$ cat config.mk
export PLATFORM = ihp-sg13g2
export DESIGN_NAME = puf_challenge_ctrl
export DESIGN_NICKNAME = d
export VERILOG_FILES = /design/src/rtl/puf_challenge_ctrl.sv
export SDC_FILE = /design/constraint.sdc
export NUM_CORES = 1
export LEC_CHECK = 0
export BUFFER_PORTS_ARGS = -buffer_cell sg13g2_buf_2
export CAP_MARGIN = 20
export CORE_ASPECT_RATIO = 0.5
export CORE_MARGIN = 25
export CORE_UTILIZATION = 50
export CTS_CLUSTER_SIZE = 7
export DETAILED_ROUTE_END_ITERATION = 16
export PLACE_DENSITY = 0.78
export SETUP_SLACK_MARGIN = 0.05
export SYNTH_ARGS = -nofsm -noshare
export SYNTH_HDL_FRONTEND = slang
export SYNTH_SLANG_ARGS = --single-unit
$ cat constraint.sdc
create_clock -name iclk -period 1.05 [get_ports iclk]
set_clock_uncertainty 0.05 [all_clocks]
set_input_delay 0.0525 -clock iclk [delete_from_list [all_inputs] [get_ports iclk]]
set_output_delay 0.0525 -clock iclk [all_outputs]
set_load 0.01 [all_outputs]
$ cat src/rtl/puf_challenge_ctrl.sv
// rtl/puf_challenge_ctrl.sv - challenge sequencer and response packer for a 16-stage arbiter PUF
//
// Generates LFSR challenges and drives the race pulse with settle phases.
// Synchronises and samples the arbiter output, then majority-votes repeated
// evaluations. Packs the resulting bits MSB-first into a word returned over
// valid/ready.
//
// Build option: ARBITER_PUF_VOTE_EN
//   defined   - C_VOTES evaluations per bit, bit = majority of the samples
//   undefined - one evaluation per bit, no ones counter
//
// Ports:
//   iclk        clock
//   irst_n      asynchronous active-low reset
//   istart      start a batch (accepted only in IDLE)
//   iseed       LFSR seed, loaded on an accepted istart (zero maps to 16'h0001)
//   ochallenge  challenge to the PUF, equal to the LFSR state
//   opulse      race pulse to the PUF
//   iresponse   asynchronous arbiter output
//   obusy       high whenever the controller is not IDLE
//   oresp_word  packed response, first bit in the MSB
//   ovalid      oresp_word valid, held until iready
//   iready      consumer accepts oresp_word

module puf_challenge_ctrl #(
  parameter int C_SETTLE    = 4,
  parameter int C_VOTES     = 3,
  parameter int C_RESP_BITS = 8
) (
  input  logic                   iclk,
  input  logic                   irst_n,
  input  logic                   istart,
  input  logic [15:0]            iseed,
  output logic [15:0]            ochallenge,
  output logic                   opulse,
  input  logic                   iresponse,
  output logic                   obusy,
  output logic [C_RESP_BITS-1:0] oresp_word,
  output logic                   ovalid,
  input  logic                   iready
);

`ifdef ARBITER_PUF_VOTE_EN
  localparam int VOTES = C_VOTES;
`else
  localparam int VOTES = 1;
`endif
  localparam int VW = $clog2(C_VOTES + 1) + 1;
  localparam int PW = $clog2(C_SETTLE + 1);
  localparam int BW = $clog2(C_RESP_BITS + 1);

  typedef enum logic [2:0] {
    S_IDLE,
    S_APPLY,
    S_FIRE,
    S_SAMPLE,
    S_DECIDE,
    S_OUT
  } state_t;

  state_t state, state_next;

  logic                   sync1, sync2;
  logic [15:0]            lfsr;
  logic [PW-1:0]          phase_cnt;
  logic [VW-1:0]          vote_cnt;
  logic [BW-1:0]          bit_cnt;
  logic [C_RESP_BITS-1:0] shreg;

  logic                   phase_done;
  logic [VW-1:0]          vote_cnt_n;
  logic                   votes_done;
  logic [BW-1:0]          bit_cnt_n;
  logic                   last_bit;
  logic                   bit_val;
  logic [15:0]            lfsr_n;
  logic [C_RESP_BITS-1:0] shreg_n;

`ifdef ARBITER_PUF_VOTE_EN
  logic [VW-1:0]          ones_cnt;
`else
  logic                   samp_bit;
`endif

  // Two-flop synchroniser for the asynchronous arbiter output
  always_ff @(posedge iclk or negedge irst_n) begin
    if (!irst_n) begin
      sync1 <= 1'b0;
      sync2 <= 1'b0;
    end else begin
      sync1 <= iresponse;
      sync2 <= sync1;
    end
  end

  always_ff @(posedge iclk or negedge irst_n) begin
    if (!irst_n) state <= S_IDLE;
    else         state <= state_next;
  end

  always_comb begin
    phase_done = (phase_cnt == PW'(C_SETTLE - 1));
    vote_cnt_n = vote_cnt + VW'(1);
    votes_done = (vote_cnt_n >= VW'(VOTES));
    bit_cnt_n  = bit_cnt + BW'(1);
    last_bit   = (bit_cnt_n == BW'(C_RESP_BITS));
`ifdef ARBITER_PUF_VOTE_EN
    bit_val    = (ones_cnt > VW'(VOTES / 2));
`else
    bit_val    = samp_bit;
`endif
    lfsr_n     = {lfsr[14:0], lfsr[15] ^ lfsr[13] ^ lfsr[12] ^ lfsr[10]};
    shreg_n    = (shreg << 1) | C_RESP_BITS'(bit_val);
    state_next = state;
    case (state)
      S_IDLE:   if (istart) state_next = S_APPLY;
      S_APPLY:  if (phase_done) state_next = S_FIRE;
      S_FIRE:   if (phase_done) state_next = S_SAMPLE;
      S_SAMPLE: state_next = votes_done ? S_DECIDE : S_APPLY;
      S_DECIDE: state_next = last_bit ? S_OUT : S_APPLY;
      S_OUT:    if (iready) state_next = S_IDLE;
      default:  state_next = S_IDLE;
    endcase
  end

  // Outputs are registered from the next state so they line up with the
  // state register exactly.
  always_ff @(posedge iclk or negedge irst_n) begin
    if (!irst_n) begin
      lfsr       <= '0;
      phase_cnt  <= '0;
      vote_cnt   <= '0;
      bit_cnt    <= '0;
      shreg      <= '0;
      oresp_word <= '0;
      opulse     <= 1'b0;
      obusy      <= 1'b0;
      ovalid     <= 1'b0;
`ifdef ARBITER_PUF_VOTE_EN
      ones_cnt   <= '0;
`else
      samp_bit   <= 1'b0;
`endif
    end else begin
      opulse <= (state_next == S_FIRE);
      obusy  <= (state_next != S_IDLE);
      ovalid <= (state_next == S_OUT);
      case (state)
        S_IDLE: begin
          if (istart) begin
            lfsr       <= (iseed == 16'h0000) ? 16'h0001 : iseed;
            phase_cnt  <= '0;
            vote_cnt   <= '0;
            bit_cnt    <= '0;
            shreg      <= '0;
            oresp_word <= '0;
`ifdef ARBITER_PUF_VOTE_EN
            ones_cnt   <= '0;
`endif
          end
        end
        S_APPLY, S_FIRE: begin
          phase_cnt <= phase_done ? '0 : phase_cnt + PW'(1);
        end
        S_SAMPLE: begin
          vote_cnt <= vote_cnt_n;
`ifdef ARBITER_PUF_VOTE_EN
          ones_cnt <= ones_cnt + VW'(sync2);
`else
          samp_bit <= sync2;
`endif
        end
        S_DECIDE: begin
          shreg    <= shreg_n;
          vote_cnt <= '0;
          bit_cnt  <= bit_cnt_n;
`ifdef ARBITER_PUF_VOTE_EN
          ones_cnt <= '0;
`endif
          // The challenge only moves when another evaluation follows, so it
          // never changes under a pulse or while the word is being offered.
          if (last_bit) oresp_word <= shreg_n;
          else          lfsr       <= lfsr_n;
        end
        default: ;
      endcase
    end
  end

  assign ochallenge = lfsr;

endmodule

# Word level (Yosys, flattened, before mapping)
# Index checks and enable logic that the tools add are counted.
totals:
  reg_bits: 50
  in_bits: 21
  word_cells: 66
op_classes:
  n_addsub: 3
  n_lt_le_gt_ge: 1
  n_eq_ne: 12
  n_mux: 21
  bitwise_logic: 4
  reduce_logical: 12
op_table:
  columns: ["cell", "n"]
  rows:
  - ["$mux W16", 3]
  - ["$pmux W16 S2", 1]
  - ["$mux W3", 8]
  - ["$pmux W3 S6", 1]
  - ["$logic_not A16 Y1", 1]
  - ["$mux W8", 2]
  - ["$pmux W8 S2", 1]
  - ["$pmux W7 S2", 1]
  - ["$eq A3 B2 Y1 const B", 4]
  - ["$eq A3 B3 Y1 const B", 3]
  - ["$pmux W3 S3", 1]
  - ["$or A8 B1 Y8", 1]
  - ["$pmux W4 S2", 1]
  - ["$add A3 B1 Y3 const B", 2]
  - ["$ne A2 B2 Y1 const B", 3]
  - ["$pmux W3 S2", 1]
  - ["$reduce_and A2 Y1", 3]
  - ["$reduce_and A3 Y1", 2]
  - ["$reduce_bool A3 Y1", 2]
  - ["$add A4 B1 Y4 const B", 1]
  - ["$eq A4 B4 Y1 const B", 1]
  - ["$mux W4", 1]
  - ["$reduce_bool A2 Y1", 2]
  - ["$eq A3 B1 Y1 const B", 1]
  - ["other kinds (4)", 6]

# Logic depth before layout (Yosys ltp)
# Gate-level depths: netlist of the first run.
logic_depth:
  ltp_word: 5
  depth_mapped: 7

# Worst setup path after synthesis of the first run
# No wires, ideal clock.
synth_path:
  kind: "reg-to-reg"
  start: "reg state[1]"
  end: "reg lfsr[10], in the netlist ochallenge[10]"
  setup_time_ps: 118
  t_arrival_ps: 969
  slack_ps: -87
  path_stages_with_launch: 7
  n_path_buf: 2
  synth_period_minus_slack_ps: 1137
  cell_sequence: "dfrbpq_1 -> buf_8 -> or2_1 -> nor4_2 -> nor2_2 -> buf_8 -> mux2_1"
synth_between:
  elab_chain_cells: 3
  word_cells_on_any_way: 7
synth_lines:
  columns: ["element", "line_no", "text"]
  rows:
  - ["start: declaration", "61", "state_t state, state_next;"]
  - ["start signal: assignment", "98", "else state <= state_next;"]
  - ["$eq A3 B3 Y1 / $logic_not A3 Y1 (equally long branches)", "148", "case (state)"]
  - ["$ne A2 B2 Y1 (no line) / $reduce_bool A2 Y1 (equally long branches)", null, null]
  - ["$reduce_and A3 Y1 (no line)", null, null]
  - ["end signal: assignment", "151", "lfsr <= (iseed == 16'h0000) ? 16'h0001 : iseed;"]
  - ["end signal: assignment", "183", "else lfsr <= lfsr_n;"]
  - ["end: declaration", "64", "logic [15:0] lfsr;"]
# Several ways; a longest one is shown, not always the timed one.
# A chain may end at the register's enable or synchronous reset.

# Worst setup path in the final report of the first run
layout_path:
  start: "reg state[0]"
  end: "reg lfsr[4], in the netlist ochallenge[4]"
# Same word-level chain as after synthesis.

==> metrics.log, run 1 <==
[metrics] die footprint: ~0.021 sq mm
[metrics] Simple-Gate Fraction of Synth Area: between 10% and 20%
[metrics] startpoint kind of the worst setup timing path: register
[metrics] synthesized net count: about 220
[metrics] Worst-Margin Slew: 206 ps
[metrics] Final Core Density: between 60% and 70%
[metrics] cell with the largest stage delay on the worst path: dfrbpq_2
[metrics] Crit Path Max Fanout: 8
[metrics] number of distinct library cells after synthesis: 31
[metrics] main combinational cell family by area after synthesis: multiplexers
[metrics] library cell used as clock root buffer: buf_4
[metrics] critical path cell sequence: or2_1 -> nor2_2 -> buf_8 -> buf_16 -> mux2_1 -> mux2_2
[metrics] pwr dens: around 1200 mW/mm^2
[metrics] die outline width: about 180 um
[metrics] Syn Inst Count: 200
[metrics] final clock period utilization by the worst path: 103%
[metrics] sequential element share of the synthesized area: 57.3%
[metrics] overall track demand over capacity in global routing: roughly 5.3%
[metrics] Synth area leader: dfrbpq_1
[metrics] maximum resistive drop on vdd: between 20000 and 25000 uV
[metrics] H-tree Lvls: 3
[metrics] routed wire length per instance: about 27 um
[metrics] clock buffers created by TritonCTS: 9
[metrics] violations in the final reports: setup timing
[metrics] cell leakage power: around 200 nW
[metrics] CP Buf/Inv Count: 2
[metrics] Final GP Congestion: about 0.55
[metrics] post-synth top area share: 57.3%
[metrics] Design Power: between 6 and 7 mW
[metrics] mapped cell area: around 0.0043 sq mm
[metrics] total via count after detailed routing: approximately 1800
[metrics] router iterations before antenna repair: 4
[metrics] mean instance size in the synthesized netlist: roughly 21 sq um
[metrics] non-filler cells, final: between 300 and 400
[metrics] well tap count: 0
[metrics] post-detailed-placement cell area: 0.00498 sq mm
[metrics] count of port buffers added during placement: 47
[metrics] cell count after placement: 277
[metrics] start-to-end type of the worst setup path: reg -> reg
[metrics] internal reg-to-reg setup slack: -30 ps
[metrics] mux cell area share after synthesis: around 18%
[metrics] source-to-sink clock delay at the later pin of the worst-skew pair: between 200 and 250 ps
[metrics] Routed Wire Length: slightly above 8000 um
[metrics] Worst path max stage delay: approximately 200 ps
[metrics] min cycle time layout: around 1100 ps
[metrics] number of cell rows: 16
[metrics] predominant post-synthesis flop cell: dfrbpq_1
[metrics] # IOs: 48
[metrics] summed area of non-filler cells in the final layout: about 0.0054 sq mm
[metrics] die height: 115 um
[metrics] number of antenna diodes: 0
[metrics] most numerous cell in the Yosys netlist: dfrbpq_1
[metrics] Final HPWL DP: 6360 um
[metrics] leading cell types by count after synthesis: 50 x dfrbpq_1, 36 x mux2_1, 11 x and2_1, 11 x inv_1, 9 x a22oi_1
[metrics] share of the synthesized netlist area taken by xor and xnor gates: under 10%
[metrics] global route total overflow: 0
[metrics] fill cell instance count of the final layout: around 350
[metrics] nature of the critical path endpoint: register
[metrics] share of the synthesized area in compound gates (AO/OA/AOI/OAI): about 5.9%
[metrics] setup repair after global routing missed its margin: yes
[metrics] worst setup margin: -32.5 ps
[metrics] average via count per standard cell: roughly 5.9
[metrics] maximum number of pins on one net before global-route repair: 9
[metrics] clk sinks: 50
[metrics] number of synthesis warnings: 1
[metrics] status: finished, violations left
[metrics] number of max-capacitance violations reported: 0
[metrics] initial antenna violation count: 0
[metrics] number of nets in the layout: ~320
[metrics] initial core utilization: 54.3%
[metrics] number of max-fanout violations in the final report: 0
[metrics] largest cells by area after synthesis: dfrbpq_1 57%, mux2_1 15%, mux2_2 2.8%
[metrics] first-pass GRT wire length: approximately 13000 um
[metrics] number of failing setup endpoints in the final timing report: 16
[metrics] Metal2 Wirelength: 4560 um
[metrics] Top delay family on crit path: multiplexers
[metrics] drc violations: 0
[metrics] DRT iter0 DRCs: 116
[metrics] Hold WC Path Type: in -> async
[metrics] CTS tree: built
[metrics] number of global-route vias before repair: between 1500 and 2000
[metrics] maximum operating frequency: 924 MHz
[metrics] share of cells above drive strength 1: between 30% and 40%
[metrics] Final Max Tran Viols: 0
[metrics] clock transition at the register clock pins on the worst setup and hold paths after CTS: around 50 ps
[metrics] number of nets with antenna violations after routing: 0
[metrics] Slew headroom: between 90% and 100%
[metrics] Area Growth Syn to Fin: 25.9%
[metrics] flops & latches, synth: 50
[metrics] routed wire length on Metal4: between 150 and 200 um
[metrics] Metal3 wire len: around 3500 um
[metrics] endpoint arrival time on the critical path: ~1200 ps
[metrics] Bufs on Longest Clock Path: 2
[metrics] total core area: ~0.0079 sq mm
[metrics] Critical Path RT: 1120 ps
[metrics] total count of hold-check failures in the final report: 0
per-layer routing:
| layer | GRT usage [%] | part of all wire [%] |
|---|---|---|
| Metal2 | 14.0 | 55 |
| Metal3 | 8.00 | 43 |
| Metal4 | 0 | 2.1 |
| Metal5 | 0 | 0 |
what timing repair did:
item | in CTS | in global routing
resized for setup | 14 | 8
endpoints found under the setup margin | 40 | 42
setup buffers | 4 | 7
hold buffers | 1 | 0
endpoints found under the hold margin | 1 | 0
pin swaps | 4 | 11
registers in the layout, indices dropped and copies added, names as in the netlist:
register and flops:
opulse 1, bit_cnt 4, vote_cnt 3, bit_val 1, sync1 1, oresp_word 8, ovalid 1, obusy 1
sync2 1, state 3, ochallenge 16, shreg 7, phase_cnt 3
placed cells by master (no fill, tap or decap):
cell type / instances
a21o_1: 1
a21oi_1: 8
a221oi_1: 1
a22oi_1: 9
and2_1: 11
and4_1: 1
buf_1: 32
buf_16: 3
buf_2: 55
buf_4: 13
buf_8: 4
dfrbpq_1: 47
dfrbpq_2: 3
dlygate4sd3_1: 1
inv_1: 17
inv_2: 1
mux2_1: 36
mux2_2: 6
nand2_1: 3
nand2_2: 3
nand2b_1: 4
nand3_1: 5
nand3b_1: 3
nand4_1: 3
nor2_1: 5
nor2_2: 3
nor2b_1: 3
nor2b_2: 1
nor3_1: 3
nor3_2: 2
nor4_1: 3
nor4_2: 1
o21ai_1: 6
or2_1: 2
or2_2: 1
xnor2_1: 3
xor2_1: 1
worst paths after layout:
check / cells after the start / end / from
worst max register to register: 6 / ochallenge[4]$_DFFE_PN0P_ / state[0]$_DFF_PN0_
max in group asynchronous: 3 / shreg[1]$_DFFE_PN0P_ / irst_n
worst min register to register: 0 / sync2$_DFF_PN0_ / sync1$_DFF_PN0_
worst min-delay path: 1 / obusy$_DFF_PN0_ / irst_n
worst max-delay path: 6 / ochallenge[4]$_DFFE_PN0P_ / state[0]$_DFF_PN0_
min in group iclk: 3 / ovalid$_DFF_PN0_ / iready
area by class of cell:
type	count	area, sq um	area share (%)
clock buffer	9	131	2.43
inverter	12	67.1	1.25
multi-input combinational	128	1660	30.8
clock inverter	6	32.7	0.607
sequential	50	2450	45.6
timing repair buffer	99	1040	19.3
kinds of logic after synthesis:
logic type,count (synthesis)
xor+xnor,4
buf+inv,22
flops,50
compound gates,25
simple gates,57
mux,42
stage by stage:
stage          setup WS (ps)  hold slack (ps)  TNS (ps)
3_3_place_gp           -64.9             93.9      -557
4_1_cts                -39.6             6.75      -389
2_1_floorplan          -64.1             34.7      -728
6_report               -32.5             8.66      -272
5_1_grt                -81.8             3.12     -1330
3_5_place_dp            -138             95.8     -2160
worst reg2reg max path, stage delays in order, from the launching register on:
cell and delay [ps]:
dfrbpq_2 200, or2_1 160, nor2_2 90, buf_8 110, buf_16 80, mux2_1 150, mux2_2 130
report_power, final:
group          internal [mW]  switching [mW]  total, mW
Combinational           1.31           0.992       2.30
Clock                  0.333           0.414      0.747
Sequential              3.35           0.281       3.63
Power figures use the tool's default switching activity.
==> run 2: changes to the inputs <==
--- a/config.mk
+++ b/config.mk
@@ -12,8 +12,7 @@
 export CORE_UTILIZATION = 50
 export CTS_CLUSTER_SIZE = 7
 export DETAILED_ROUTE_END_ITERATION = 16
-export PLACE_DENSITY = 0.78
-export SETUP_SLACK_MARGIN = 0.05
+export PLACE_DENSITY = 0.81
 export SYNTH_ARGS = -nofsm -noshare
 export SYNTH_HDL_FRONTEND = slang
 export SYNTH_SLANG_ARGS = --single-unit
==> run 2 against run 1 <==
Compared with the run above: the flow still finishes with violations (setup timing); via count down 1.0%; final cell count unchanged; power down 2.5%; critical path depth is 1 lower; combinational power decreased by 7%; hold slack improved by 54 ps; first-iteration DRC count shrank 6.0%; critical path type unchanged; largest power group unchanged.
==> metrics.log, run 2 (synthesis gave the netlist of run 1 again) <==
[metrics] status: finished, violations left
[metrics] violations in the final reports: setup timing
[metrics] average via count per standard cell: around 6
[metrics] number of nets with antenna violations after routing: 0
[metrics] startpoint kind of the worst setup timing path: register
[metrics] worst hold slack: ~63 ps
[metrics] die outline width: between 150 and 200 um
[metrics] endpoint arrival time on the critical path: about 1200 ps
[metrics] relative contribution of sequential cells to total power: between 50% and 60%
[metrics] cell-internal power: 4.85 mW
[metrics] most frequent cells in the layout: 58 x buf_2, 46 x dfrbpq_1, 36 x mux2_1
[metrics] Critical Path RT: 1120 ps
[metrics] min cycle time layout: between 1000 and 1500 ps
[metrics] worst setup margin: -37.1 ps
[metrics] clock buffers created by TritonCTS: 9
[metrics] die footprint: between 0.02 and 0.025 sq mm
[metrics] number of max-capacitance violations reported: 0
[metrics] total count of hold-check failures in the final report: 0
[metrics] # IOs: 48
[metrics] number of max-fanout violations in the final report: 0
[metrics] internal reg-to-reg setup slack: -40 ps
[metrics] Design Power: about 6.5 mW
[metrics] summed area of non-filler cells in the final layout: ~0.0052 sq mm
[metrics] Placement Setup Slack: -141 ps
[metrics] die height: 115 um
[metrics] total core area: 0.00787 sq mm
[metrics] routed wire length per instance: ~27 um
[metrics] nature of the critical path endpoint: register
[metrics] cell count after placement: between 200 and 300
[metrics] post-detailed-placement cell area: around 0.0049 sq mm
[metrics] total negative setup slack: -182 ps
[metrics] combinational share of power: 32.8%
[metrics] non-filler cells, final: 304
[metrics] pwr dens: ~1200 mW/mm^2
[metrics] max FFs per register: 16
[metrics] clock transition at the register clock pins on the worst setup and hold paths after CTS: approximately 50 ps
[metrics] Hold WC Path Type: in -> reg
[metrics] router iterations before antenna repair: 4
[metrics] number of antenna diodes: 0
[metrics] setup repair after global routing missed its margin: yes
[metrics] Routed Wire Length: just over 8000 um
[metrics] CTS tree: built
[metrics] well tap count: 0
[metrics] cell leakage power: between 200 and 250 nW
[metrics] first-pass GRT wire length: about 13000 um
[metrics] start-to-end type of the worst setup path: reg -> reg
[metrics] Crit Path Max Fanout: 8
[metrics] initial antenna violation count: 0
[metrics] number of global-route vias before repair: between 1500 and 2000
[metrics] final clock period utilization by the worst path: 104%
[metrics] sw power: 1.66 mW
[metrics] initial core utilization: 54.3%
[metrics] Clk pwr share: between 10% and 20%
[metrics] DRT iter0 DRCs: 109
[metrics] Area Growth Syn to Fin: 22.4%
[metrics] total via count after detailed routing: 1786
[metrics] Final Max Tran Viols: 0
[metrics] source-to-sink clock delay at the later pin of the worst-skew pair: ~230 ps
[metrics] Final GP Congestion: between 0.5 and 0.6
[metrics] drc violations: 0
[metrics] maximum resistive drop on vdd: 14000 uV
[metrics] routed wire length on Metal4: ~210 um
[metrics] maximum operating frequency: 920 MHz
[metrics] maximum number of pins on one net before global-route repair: 9
[metrics] number of failing setup endpoints in the final timing report: 17
[metrics] Metal2 Wirelength: 4650 um
[metrics] library cell used as clock root buffer: buf_4
[metrics] Final HPWL DP: 6440 um
[metrics] Bufs on Longest Clock Path: 2
[metrics] share of cells above drive strength 1: between 30% and 40%
[metrics] count of port buffers added during placement: 47
[metrics] most common cell after layout, fill and taps aside: buf_2
[metrics] Final Core Density: about two thirds
[metrics] overall track demand over capacity in global routing: under 10%
[metrics] Slew headroom: roughly nine tenths
[metrics] number of nets in the layout: between 300 and 400
[metrics] clk sinks: 50
[metrics] Worst-Margin Slew: between 200 and 250 ps
[metrics] H-tree Lvls: 3
[metrics] global route total overflow: 0
[metrics] switching power as a share of total power: 25.5%
[metrics] Metal3 wire len: 3280 um
[metrics] number of cell rows: 16
==> run 2: repair_timing <==
item                                    in CTS  in global routing
resized for setup                            7                 10
endpoints found under the setup margin      37                 38
setup buffers                                4                  3
hold buffers                                 2                  0
hold endpoints to repair                     2                  0
pin swaps                                    3                  7
==> run 2: worst max-delay path, stage by stage (launching register included) <==
cell      delay [ps]
dfrbpq_2         200
or2_1            150
nor2_2           110
buf_4            160
mux2_1           180
mux2_2           140
==> run 2: path summary, 6_finish.rpt <==
path	from	to	cells after the start
worst min register to register	sync1$_DFF_PN0_	sync2$_DFF_PN0_	0
worst max register to register	state[1]$_DFF_PN0_	ochallenge[3]$_DFFE_PN0P_	5
worst min-delay path	istart	phase_cnt[2]$_DFFE_PN0P_	4
worst max-delay path	state[1]$_DFF_PN0_	ochallenge[3]$_DFFE_PN0P_	5
min in group asynchronous	irst_n	oresp_word[2]$_DFFE_PN0P_	2
max in group asynchronous	irst_n	phase_cnt[1]$_DFFE_PN0P_	4
==> run 2: cell type report <==
cell class,count,area (sq um)
repair buffers,99,889
inverters,12,67.1
multi-input cells,128,1650
clock inverters,6,32.7
flip-flops and latches,50,2460
clock buffers,9,131
fillers,362,2640
==> run 2: power groups by stage <==
stage / logic, mW / registers (mW) / clock network (mW)
finish: 2.13 / 3.62 / 0.757
global route: 2.33 / 3.67 / 0.853
CTS: 2.08 / 3.62 / 0.770
detailed placement: 2.02 / 3.65 / 0
global placement: 1.96 / 3.62 / 0
floorplan: 1.32 / 3.64 / 0
==> run 2: routing by layer <==
layer   share of wire [%]  track usage (%)
Metal2                 57             14.0
Metal3                 40             7.67
Metal4                2.6                0
Metal5                  0                0
